$ cat config.mk
export PLATFORM = ihp-sg13g2
export DESIGN_NAME = blink_sequencer
export DESIGN_NICKNAME = d
export VERILOG_FILES = /design/src/rtl/blink_seq_pkg.sv /design/src/rtl/seq_dwell_counter.sv /design/src/rtl/blink_sequencer.sv
export SDC_FILE = /design/constraint.sdc
export NUM_CORES = 1
export LEC_CHECK = 0
export BUFFER_PORTS_ARGS = -buffer_cell sg13g2_buf_4
export CORE_AREA = 18 18 81 84
export DETAILED_ROUTE_END_ITERATION = 12
export DIE_AREA = 0 0 99 102
export PLACE_DENSITY = 0.54
export SLEW_MARGIN = 25
export SYNTH_ARGS = -nofsm -noshare
export SYNTH_HDL_FRONTEND = slang
export SYNTH_SLANG_ARGS = --single-unit
export TNS_END_PERCENT = 10
$ cat constraint.sdc
create_clock -name sysclk -period 1.1 [get_ports sysclk]
set_clock_uncertainty 0.2 [all_clocks]
set_input_delay 0 -clock sysclk [delete_from_list [all_inputs] [get_ports sysclk]]
set_output_delay 0 -clock sysclk [all_outputs]
set_load 0.005 [all_outputs]
$ cat src/rtl/blink_seq_pkg.sv
// Shared types and helpers for the LED blink sequencer.
package blink_seq_pkg;

    // FSM encoding; S_BAD is never entered and recovers to S_IDLE.
    typedef enum logic [1:0] {
        S_IDLE  = 2'b00,
        S_RUN   = 2'b01,
        S_PAUSE = 2'b10,
        S_BAD   = 2'b11
    } state_e;

    // Mod-4 step of the tap select: dir=0 counts up, dir=1 counts down.
    function automatic logic [1:0] sel_next(input logic [1:0] sel, input logic dir);
        return dir ? (sel - 2'd1) : (sel + 2'd1);
    endfunction

endpackage

$ cat src/rtl/seq_dwell_counter.sv
// Counts counter wraps; done pulses together with the DWELL-th tick.
module seq_dwell_counter #(
    parameter int unsigned DWELL = 4
) (
    input  logic sysclk,
    input  logic reset,
    input  logic clr,
    input  logic tick,
    output logic done
);

    localparam int unsigned CW = (DWELL > 1) ? $clog2(DWELL) : 1;
    localparam logic [CW-1:0] LAST = CW'(DWELL - 1);

    logic [CW-1:0] dwell_cnt_q, dwell_cnt_d;

    assign done = tick && (dwell_cnt_q == LAST);

    // Next dwell count: clear wins, otherwise roll over on the final tick.
    always_comb begin
        dwell_cnt_d = dwell_cnt_q;
        if (clr) begin
            dwell_cnt_d = '0;
        end else if (tick) begin
            dwell_cnt_d = done ? '0 : dwell_cnt_q + CW'(1);
        end
    end

    // Dwell count register.
    always_ff @(posedge sysclk) begin
        if (reset) begin
            dwell_cnt_q <= '0;
        end else begin
            dwell_cnt_q <= dwell_cnt_d;
        end
    end

endmodule

$ cat src/rtl/blink_sequencer.sv
// Sequences the external LED counter and walks the 2-bit LED tap select.
module blink_sequencer
    import blink_seq_pkg::*;
#(
    parameter int unsigned WIDTH = 8,
    parameter int unsigned DWELL = 4
) (
    input  logic             sysclk,
    input  logic             reset,
    input  logic             start,
    input  logic             hold,
    input  logic             stop,
    input  logic             step,
    input  logic             dir,
    input  logic [WIDTH-1:0] count,
    output logic             count_en,
    output logic             count_clr,
    output logic [1:0]       sel,
    output logic             led,
    output logic             adv,
    output logic [1:0]       state
);

    state_e     state_q, state_d;
    logic [1:0] sel_q, sel_d;
    logic       adv_q, adv_d;
    logic       wrap;
    logic       dwell_tick;
    logic       dwell_clr;
    logic       dwell_done;
    logic [3:0] taps;

    assign wrap = (count == {WIDTH{1'b1}});

    seq_dwell_counter #(
        .DWELL (DWELL)
    ) u_dwell (
        .sysclk (sysclk),
        .reset  (reset),
        .clr    (dwell_clr),
        .tick   (dwell_tick),
        .done   (dwell_done)
    );

    // Next state, select and advance pulse; stop > hold > start > step.
    always_comb begin
        state_d    = state_q;
        sel_d      = sel_q;
        adv_d      = 1'b0;
        dwell_tick = 1'b0;
        dwell_clr  = 1'b0;
        case (state_q)
            S_IDLE: begin
                dwell_clr = 1'b1;
                if (start) state_d = S_RUN;
            end
            S_RUN: begin
                if (stop) begin
                    // A wrap coinciding with stop is dropped.
                    state_d   = S_IDLE;
                    dwell_clr = 1'b1;
                end else begin
                    dwell_tick = wrap;
                    if (dwell_done) begin
                        sel_d = sel_next(sel_q, dir);
                        adv_d = 1'b1;
                    end
                    if (hold) state_d = S_PAUSE;
                end
            end
            S_PAUSE: begin
                if (stop) begin
                    state_d   = S_IDLE;
                    dwell_clr = 1'b1;
                end else if (hold) begin
                    state_d = S_PAUSE;
                end else if (start) begin
                    state_d = S_RUN;
                end else if (step) begin
                    sel_d     = sel_next(sel_q, dir);
                    adv_d     = 1'b1;
                    dwell_clr = 1'b1;
                end
            end
            default: begin
                state_d   = S_IDLE;
                dwell_clr = 1'b1;
            end
        endcase
    end

    // State, select and advance-pulse registers.
    always_ff @(posedge sysclk) begin
        if (reset) begin
            state_q <= S_IDLE;
            sel_q   <= 2'd0;
            adv_q   <= 1'b0;
        end else begin
            state_q <= state_d;
            sel_q   <= sel_d;
            adv_q   <= adv_d;
        end
    end

    assign count_en  = (state_q == S_RUN);
    assign count_clr = (state_q == S_IDLE);
    assign sel       = sel_q;
    assign adv       = adv_q;
    assign state     = state_q;

    // Top four counter bits are the selectable LED taps.
    assign taps = count[WIDTH-1 -: 4];
    assign led  = taps[sel_q];

endmodule

==> results of run 1 <==
-- power groups by stage --
stage,combinational [mW],clock (mW),sequential [mW]
after floorplan,0.0304,0,0.355
after global placement,0.0901,0,0.354
after detailed placement,0.0908,0,0.354
after CTS,0.105,0.125,0.349
after global routing,0.124,0.138,0.350
final,0.114,0.120,0.350
-- kinds of logic (layout without fill, tap and decap cells) --
family          after synthesis  in the layout  synth area share [%]
flops                         7              7                  37.9
buf+inv                       5             51                  3.21
other cells                   1              7                 0.802
simple gates                 33             33                  37.1
compound gates                8              8                  9.62
mux                           3              3                  8.22
xor+xnor                      2              2                  3.21
-- routing by layer --
layer,GRT usage [%],part of all wire [%],vias up
Metal5,0,0,-
Metal4,0,1.1,0
Metal3,4.98,39,8
Metal2,8.51,59,233
Metal1,-,-,317
-- state kept, by name, indices dropped and copies added (netlist names) --
signal,flops
adv,1
sel,2
state,2
u_dwell.dwell_cnt_q,2
-- cell usage after synthesis, drive strengths merged --
master,number
a21o,2
a21oi,3
a221oi,1
a22oi,1
and2,1
and4,1
dfrbpq,7
inv,5
mux2,2
mux4,1
nand2,1
nand2b,6
nand3,2
nand3b,1
nand4,2
nor2,7
nor2b,2
nor3,3
nor4,3
o21ai,1
or3,3
or4,1
tiehi,1
xnor2,2
-- timing repair --
action                                 CTS  global route
setup endpoints to repair                2             4
setup buffers                            2             2
hold buffers                             6             2
gates resized for setup                  0             8
endpoints found under the hold margin    7             3
pin swaps                                2             9
-- worst paths after layout --
kind              cells past startpoint                      to              startpoint
setup / recovery                      5                  sel[1]                state[1]
hold / removal                        5  u_dwell.dwell_cnt_q[1]                count[3]
setup reg to reg                      5                  sel[1]                state[1]
hold reg to reg                       2  u_dwell.dwell_cnt_q[0]  u_dwell.dwell_cnt_q[0]
-- through the flow --
stage	hold slack, ns	utilization [%]	std cells
2_1_floorplan	-0.144	-	65
3_5_place_dp	-0.0314	33.1	95
6_report	-0.0606	38.5	111
4_1_cts	-0.117	36.7	107
3_3_place_gp	-0.0328	33.1	95
5_1_grt	-0.0391	38.5	111
-- worst register-to-register path, stage delays in order (launching register included) --
cell and delay (ns):
dfrbpq_2 0.20, nand2b_2 0.12, inv_2 0.05, and4_1 0.15
a221oi_1 0.08, or3_1 0.16
-- area by class of cell --
type | instances | share of cell area (%)
flip-flops and latches | 7 | 22.4
multi-input cells | 46 | 34.8
inverters | 5 | 1.88
repair buffers | 42 | 35.5
tie cells | 7 | 3.29
clock inverters | 1 | 0.353
clock buffers | 3 | 1.76
==> results.toml, run 1 <==
[status]
run_status = "finished, violations left"
violations = "hold timing"

[logic_synthesis]
synth.area.top_cells = "dfrbpq_1 (38%), nor2_1 (5.6%), nand2b_1 (5.0%)"
synth.top_cell.area_share_pct = 37.9
seq_area_frac_synth_pct = 37.9
ys_seq_elements = 7
yosysTopAreaCell = "dfrbpq_1"
synthCells = 59
netlist_area_um2 = 905
synth_area_per_cell_um2 = 15.3
ys_warn_count = 1
ys_types = 27

[detailed_routing]
wl_per_cell_um = 20.4
drt-total-wl_um = 2260
firstDrtPassIters = 4
drt-metal2-wl_um = 1350
drt.antenna.violating_nets = 0
num_vias = 558
viasPerCell = 5.03
drtIter0Drc = 52
drc = 0
wl_metal3_um = 892
dr_wl_metal4_um = 24

[placement]
placed_cell_area_mm2 = 0.00133
place_ws_ns = 0.0214
port_buffers = 22
routabilityCongestion = 0.498
dpl.hpwl_um = 1760

[clock_network]
clkTransAtPathRegs_ns = 0.06
clk_latency_ns = 0.16
cts_tree = "done"
numCtsBuffers = 3
cts_sinks = 7
clockBufferDepth = 2
h-tree-depth = 1
root_buffer = "buf_2"

[job]
maxCapViolCount = 0

[global_routing]
track_usage_pct = 3.29
grt_pass1_vias = 573
antenna_found_initial = 0
grt_start_max_net_pins = 9
grt_pass1_wl_um = 3600
grt-ovfl-total = 0

[cells_and_area]
fin_area_mm2 = 0.00154
final_common_cell = "buf_4"
syn_to_final_growth_pct = 70.5
layout_common_cells = "buf_4 (21), buf_1 (10), nor2_1 (7), tiehi (7), dlygate4sd3_1 (7)"
diodes = 0
nets = 127
num-fill-cells = 269
seq_area_um2 = 347
multiInputGateArea_um2 = 537
drive_gt1_share_pct = 30.6

[setup_path]
cp_data_required_time_ns = 0.93
crit_family = "simple AND/OR/NAND/NOR gates"
worstPathMaxFanout = 4
reg2reg_slack_ns = 0.007
cp_slowest_stage_delay_ns = 0.20
critical_path_class = "reg -> reg"
crit_path_end_kind = "register"
cp_num_buf_inv = 1
cp_cell_sequence = "nand2b_2, inv_2, and4_1, a221oi_1, or3_1"
crit_slowest_cell = "dfrbpq_2"
startpoint_type = "register"
crit_arrival_ns = 0.93

[timing]
period_minus_slack_ns = 1.09
fin_crit_sh_pct = 99.4
drv_fanout = 0
hold_ws_ns = -0.0606
relSlewSlack_pct = 90.7
setup_violations = 0
hold_viol_final = 2
drv_slew = 0
max_slew.worst_pin.slew_ns = 0.233
rsz0062_at_grt = "yes"
clock.fmax_mhz = 915
final.setup.worst_slack_ns = 0.00697
timing.setup.tns_ns = 0

[power_and_ir_drop]
peakVddDrop_mv = 3.98
powerDensity_mw_per_mm2 = 379
internal_power_uw = 479
clockPowerShare_pct = 20.6
switchingPower_uw = 106
switching_share_pct = 18.1
finalPower_uw = 585
p_seq_share_pct = 59.9
comb_power_share_pct = 19.5
leakage_nw = 162

[floorplanning]
die_x_um = 99
start_util_pct = 22.6
std_cell_rows = 17
core_region_area_mm2 = 0.00401
die-area_mm2 = 0.0101
ios = 23
taps = 0
die_h_um = 102

[worst_hold_path]
hold_path.class = "in -> reg"
Power figures use the tool's default switching activity.
==> run 2: changes to the inputs <==
- CORE_AREA: 18 18 81 84 -> 20 20 83 86
- CTS_BUF_LIST: not set -> sg13g2_buf_8
- DIE_AREA: 0 0 99 102 -> 0 0 103 106
- SETUP_SLACK_MARGIN: not set -> 0.05
==> run 2 against run 1 <==
Compared with the run above:
- critical path type unchanged
- largest power group unchanged
- non-clock buffer count decreased by 4
- global-route usage decreased by 0.087 points
- the run still ends with hold timing unresolved
- flip-flop and latch count unchanged
- total power increased by 27%
- die area increased by 8.1%
- cell area decreased by 0.70%
- sequential power about the same
==> results.toml, run 2 (synthesis gave the netlist of run 1 again) <==
[timing]
hold_ws_ns = -0.0172
clock.fmax_mhz = 917
setup_violations = 0
period_minus_slack_ns = 1.09
drv_slew = 0
rsz0062_at_grt = "yes"
relSlewSlack_pct = 91.2
drv_fanout = 0
final.setup.worst_slack_ns = 0.00899
fin_crit_sh_pct = 99.2
hold_viol_final = 3
max_slew.worst_pin.slew_ns = 0.221

[clock_network]
clkTransAtPathRegs_ns = 0.02
clk_latency_ns = 0.12
cts_sinks = 7
root_buffer = "buf_8"
cts_tree = "done"
numCtsBuffers = 3
h-tree-depth = 1
clockBufferDepth = 2

[floorplanning]
start_util_pct = 24.0
die-area_mm2 = 0.0109
core_region_area_mm2 = 0.00377
die_x_um = 103
taps = 0
die_h_um = 106
ios = 23
std_cell_rows = 16

[power_and_ir_drop]
internal_power_uw = 619
peakVddDrop_mv = 5.50
powerDensity_mw_per_mm2 = 483
switchingPower_uw = 121
clockPowerShare_pct = 38.0
p_seq_share_pct = 47.6
leakage_nw = 149
comb_power_share_pct = 14.5
switching_share_pct = 16.3

[setup_path]
critical_path_class = "reg -> reg"
cp_num_buf_inv = 1
cp_data_required_time_ns = 0.91
r2r_start = "state[0]"
crit_family = "simple AND/OR/NAND/NOR gates"
crit_slowest_cell = "dfrbpq_2"
startpoint_type = "register"
regToRegEndpoint = "sel[1]"
reg2regPathDepth = 5
crit_arrival_ns = 0.90
cp_slowest_stage_delay_ns = 0.18
worstPathMaxFanout = 4
cp.depth = 5
cp_cell_sequence = "nand2b_2, buf_2, or4_1, o21ai_1, or3_1"
crit_path_end_kind = "register"
reg2reg_slack_ns = 0.009

[detailed_routing]
drtIter0Drc = 63
num_vias = 577
wl_per_cell_um = 22.7
drt-total-wl_um = 2430
drc = 0
drt.antenna.violating_nets = 0
viasPerCell = 5.39
firstDrtPassIters = 3

[global_routing]
grt_pass1_vias = 559
antenna_found_initial = 0
grt-ovfl-total = 0
grt_pass1_wl_um = 3700
track_usage_pct = 3.20
grt_start_max_net_pins = 9

[placement]
place_ws_ns = 0.0222
port_buffers = 22
place_inst = 96
dpl.hpwl_um = 1940
routabilityCongestion = 0.556

[worst_hold_path]
min_from = "count[7]"
hold_path.class = "in -> reg"
hold_path_end = "u_dwell.dwell_cnt_q[0]"
hold_depth = 5

[job]
maxCapViolCount = 0

[cells_and_area]
layout_common_cells = "buf_4 (22), buf_1 (9), nor2_1 (7), tiehi (7), dfrbpq_1 (6)"
syn_to_final_growth_pct = 69.3
diodes = 0
drive_gt1_share_pct = 33.6
fin_util_pct = 40.6
final_common_cell = "buf_4"
final_cells = 107
nets = 123

[status]
violations = "hold timing"
run_status = "finished, violations left"
-- run 2: worst max path at each step --
| stage | start | to | slack [ns] |
|---|---|---|---|
| 6_report | state[0] | sel[1] | 0.009 |
| 5_1_grt | stop | state[0] | -0.03 |
| 4_1_cts | state[0] | sel[1] | 0.03 |
| 3_5_place_dp | state[0] | sel[1] | 0.02 |
| 3_3_place_gp | state[1] | sel[0] | 0.04 |
| 2_1_floorplan | state[1] | sel[0] | 0.04 |
-- run 2: metrics by stage --
step | power (mW) | area (um2) | hold WS [ns] | TNS (ns)
after floorplan | 0.386 | 949 | -0.144 | 0
after global placement | 0.445 | 1330 | -0.0342 | 0
after detailed placement | 0.446 | 1330 | -0.0354 | 0
after CTS | 0.731 | 1430 | -0.165 | 0
after global routing | 0.770 | 1530 | 0.00629 | -0.0826
final | 0.740 | 1530 | -0.0172 | 0
-- run 2: layer usage --
metal	wire length [um]	vias to the layer above	share of wire (%)	track usage [%]
Metal1	-	309	-	-
Metal4	35	0	1.4	0
Metal3	1190	8	49	5.53
Metal2	1210	260	50	7.54
Metal5	0	-	0	0
-- run 2: layout make-up --
class | instances | area [um2]
Sequential cell | 7 | 345
Tie cell | 7 | 50.8
Fill cell | 238 | 2240
Clock inverter | 1 | 5.44
Inverter | 5 | 29.0
Clock buffer | 3 | 70.8
Multi-Input combinational cell | 46 | 555
Timing Repair Buffer | 38 | 477
-- run 2: repair_timing --
action | 4_1_cts | 5_1_grt
setup endpoints to repair | 3 | 6
gates cloned | 0 | 0
hold endpoints to repair | 6 | 6
resized for setup | 1 | 7
setup buffers | 2 | 1
pin swaps | 3 | 4
-- run 2: tightest hold or removal path, cell delays in order --
cell	delay [ns]
buf_4	0.07
nand2b_1	0.05
nor4_2	0.05
xnor2_1	0.07
nor2_1	0.03
-- run 2: power groups by stage --
stage          sequential, mW  combinational, mW  clock (mW)
6_report                0.352              0.107       0.281
4_1_cts                 0.351             0.0941       0.286
2_1_floorplan           0.355             0.0304           0
3_5_place_dp            0.354             0.0927           0
5_1_grt                 0.352              0.117       0.301
3_3_place_gp            0.354             0.0918           0
==> run 3: changes to the inputs <==
- CTS_BUF_LIST: sg13g2_buf_8 -> sg13g2_buf_16
==> run 3 against run 2 <==
Compared with the run above:
- the run still ends with hold timing unresolved
- non-clock buffer count is 4 lower
- core utilization barely moved
- total power grew 28%
- register-to-register slack better by 0.02 ns
- fmax up 1.8%
- cell count shrank 3.7%
- count of clock-buffer cells in the layout did not move
- critical path depth increased by 1
- worst setup slack improved by 0.019 ns
- die area did not move
- critical endpoint is now sel[0]
==> results.toml, run 3 (synthesis gave the netlist of run 1 again) <==
[timing]
relSlewSlack_pct = 91.2
period_minus_slack_ns = 1.07
rsz0062_at_grt = "yes"
drv_fanout = 0
hold_viol_final = 5
setup_violations = 0
max_slew.worst_pin.slew_ns = 0.221
clock.fmax_mhz = 933
drv_slew = 0
hold_ws_ns = -0.158
fin_crit_sh_pct = 97.5

[cells_and_area]
fin_area_mm2 = 0.00153
num-fill-cells = 239
drive_gt1_share_pct = 33.0
final_common_cell = "buf_4"
multiInputGateArea_um2 = 553
layout_common_cells = "buf_4 (22), buf_1 (10), tiehi (7)"
syn_to_final_growth_pct = 69.5
diodes = 0
nets = 119
seq_area_um2 = 345
final_cells = 103

[floorplanning]
taps = 0
ios = 23
die_x_um = 103
start_util_pct = 24.0
die-area_mm2 = 0.0109
core_region_area_mm2 = 0.00377
die_h_um = 106
std_cell_rows = 16

[worst_hold_path]
hold_path_end = "state[0]"
hold_path.class = "in -> reg"
min_from = "reset"
hold_depth = 2

[detailed_routing]
num_vias = 556
drtIter0Drc = 44
wl_per_cell_um = 22.5
firstDrtPassIters = 4
drc = 0
drt.antenna.violating_nets = 0
drt-total-wl_um = 2320
viasPerCell = 5.40

[global_routing]
grt_pass1_wl_um = 3740
grt_pass1_vias = 559
grt_start_max_net_pins = 9
antenna_found_initial = 0
grt-ovfl-total = 0
track_usage_pct = 3.28

[placement]
routabilityCongestion = 0.556
place_inst = 96
dpl.hpwl_um = 1940
placed_cell_area_mm2 = 0.00133
port_buffers = 22

[status]
violations = "hold timing"
run_status = "finished, violations left"

[power_and_ir_drop]
p_seq_share_pct = 37.3
leakage_nw = 149
switching_share_pct = 14.6
switchingPower_uw = 138
peakVddDrop_mv = 4.30
clockPowerShare_pct = 52.4
powerDensity_mw_per_mm2 = 616
comb_power_share_pct = 10.4
internal_power_uw = 808
finalPower_uw = 946

[clock_network]
clk_latency_ns = 0.12
cts-hold-fix-buffers = 1
cts_tree = "done"
cts_sinks = 7
clkTransAtPathRegs_ns = 0.02
h-tree-depth = 1
clockBufferDepth = 2
root_buffer = "buf_16"
numCtsBuffers = 3

[setup_path]
worstPathMaxFanout = 3
critical_path_class = "reg -> reg"
r2r_start = "state[0]"
crit_slowest_cell = "dfrbpq_2"
startpoint_type = "register"
cp_slowest_stage_delay_ns = 0.18
reg2regPathDepth = 6
regToRegEndpoint = "sel[0]"
cp_cell_sequence = "buf_2, nand2b_2, inv_2, and4_1, a21oi_1, mux2_1"
crit_arrival_ns = 0.87
crit_path_end_kind = "register"
reg2reg_slack_ns = 0.03
cp_data_required_time_ns = 0.90

[job]
maxCapViolCount = 0
run 3: changes by cell type in the layout (fill, tap and decap cells not counted), sizes merged:
cell | before | now
dlygate4sd2 | 0 | 1
buf | 37 | 36
dlygate4sd3 | 4 | 0
run 3: power by group through the flow:
stage	clock network, mW	registers (mW)	logic, mW
2_1_floorplan	0	0.355	0.0304
3_3_place_gp	0	0.354	0.0918
3_5_place_dp	0	0.354	0.0927
4_1_cts	0.503	0.351	0.0971
5_1_grt	0.514	0.353	0.108
6_report	0.495	0.353	0.0980
run 3: what timing repair did:
action	in CTS	in global routing
setup buffers	2	0
hold endpoints to repair	6	4
pin swaps	3	3
gates resized for setup	2	5
endpoints found under the setup margin	3	7
run 3: stage by stage:
| stage | setup TNS, ns | utilization [%] | worst slack, ns |
|---|---|---|---|
| after floorplan | 0 | - | 0.0399 |
| after global placement | 0 | 35.3 | 0.0434 |
| after detailed placement | 0 | 35.3 | 0.0222 |
| after CTS | 0 | 40.4 | 0.0308 |
| after global routing | -0.0337 | 40.7 | -0.0195 |
| final | 0 | 40.7 | 0.0280 |
run 3: area by class of cell:
class,instances,area share (%)
timing repair buffer,34,27.1
clock inverter,1,0.355
inverter,5,1.89
tie,7,3.31
multi-input combinational,46,36.1
clock buffer,3,8.87
sequential,7,22.5
run 3: worst max-delay path by stage:
stage,from,to,slack [ns],depth (start not counted)
floorplan,state[1],sel[0],0.04,5
global route,state[0],sel[1],-0.02,6
finish,state[0],sel[0],0.03,6
CTS,state[0],sel[1],0.03,5
global placement,state[1],sel[0],0.04,5
detailed placement,state[0],sel[1],0.02,6
run 3: critical path: cells and delay by family (launching register included):
family          cells  cell delay (ns)
buf+inv             2             0.11
mux                 1             0.15
simple gates        2             0.21
compound gates      1             0.10
flops               1             0.18
run 3: per-layer routing:
metal	wire length, um	track usage, %	vias to the layer above
Metal1	-	-	303
Metal2	1130	7.68	241
Metal3	1140	5.69	12
Metal4	48	0	0
Metal5	0	0	-
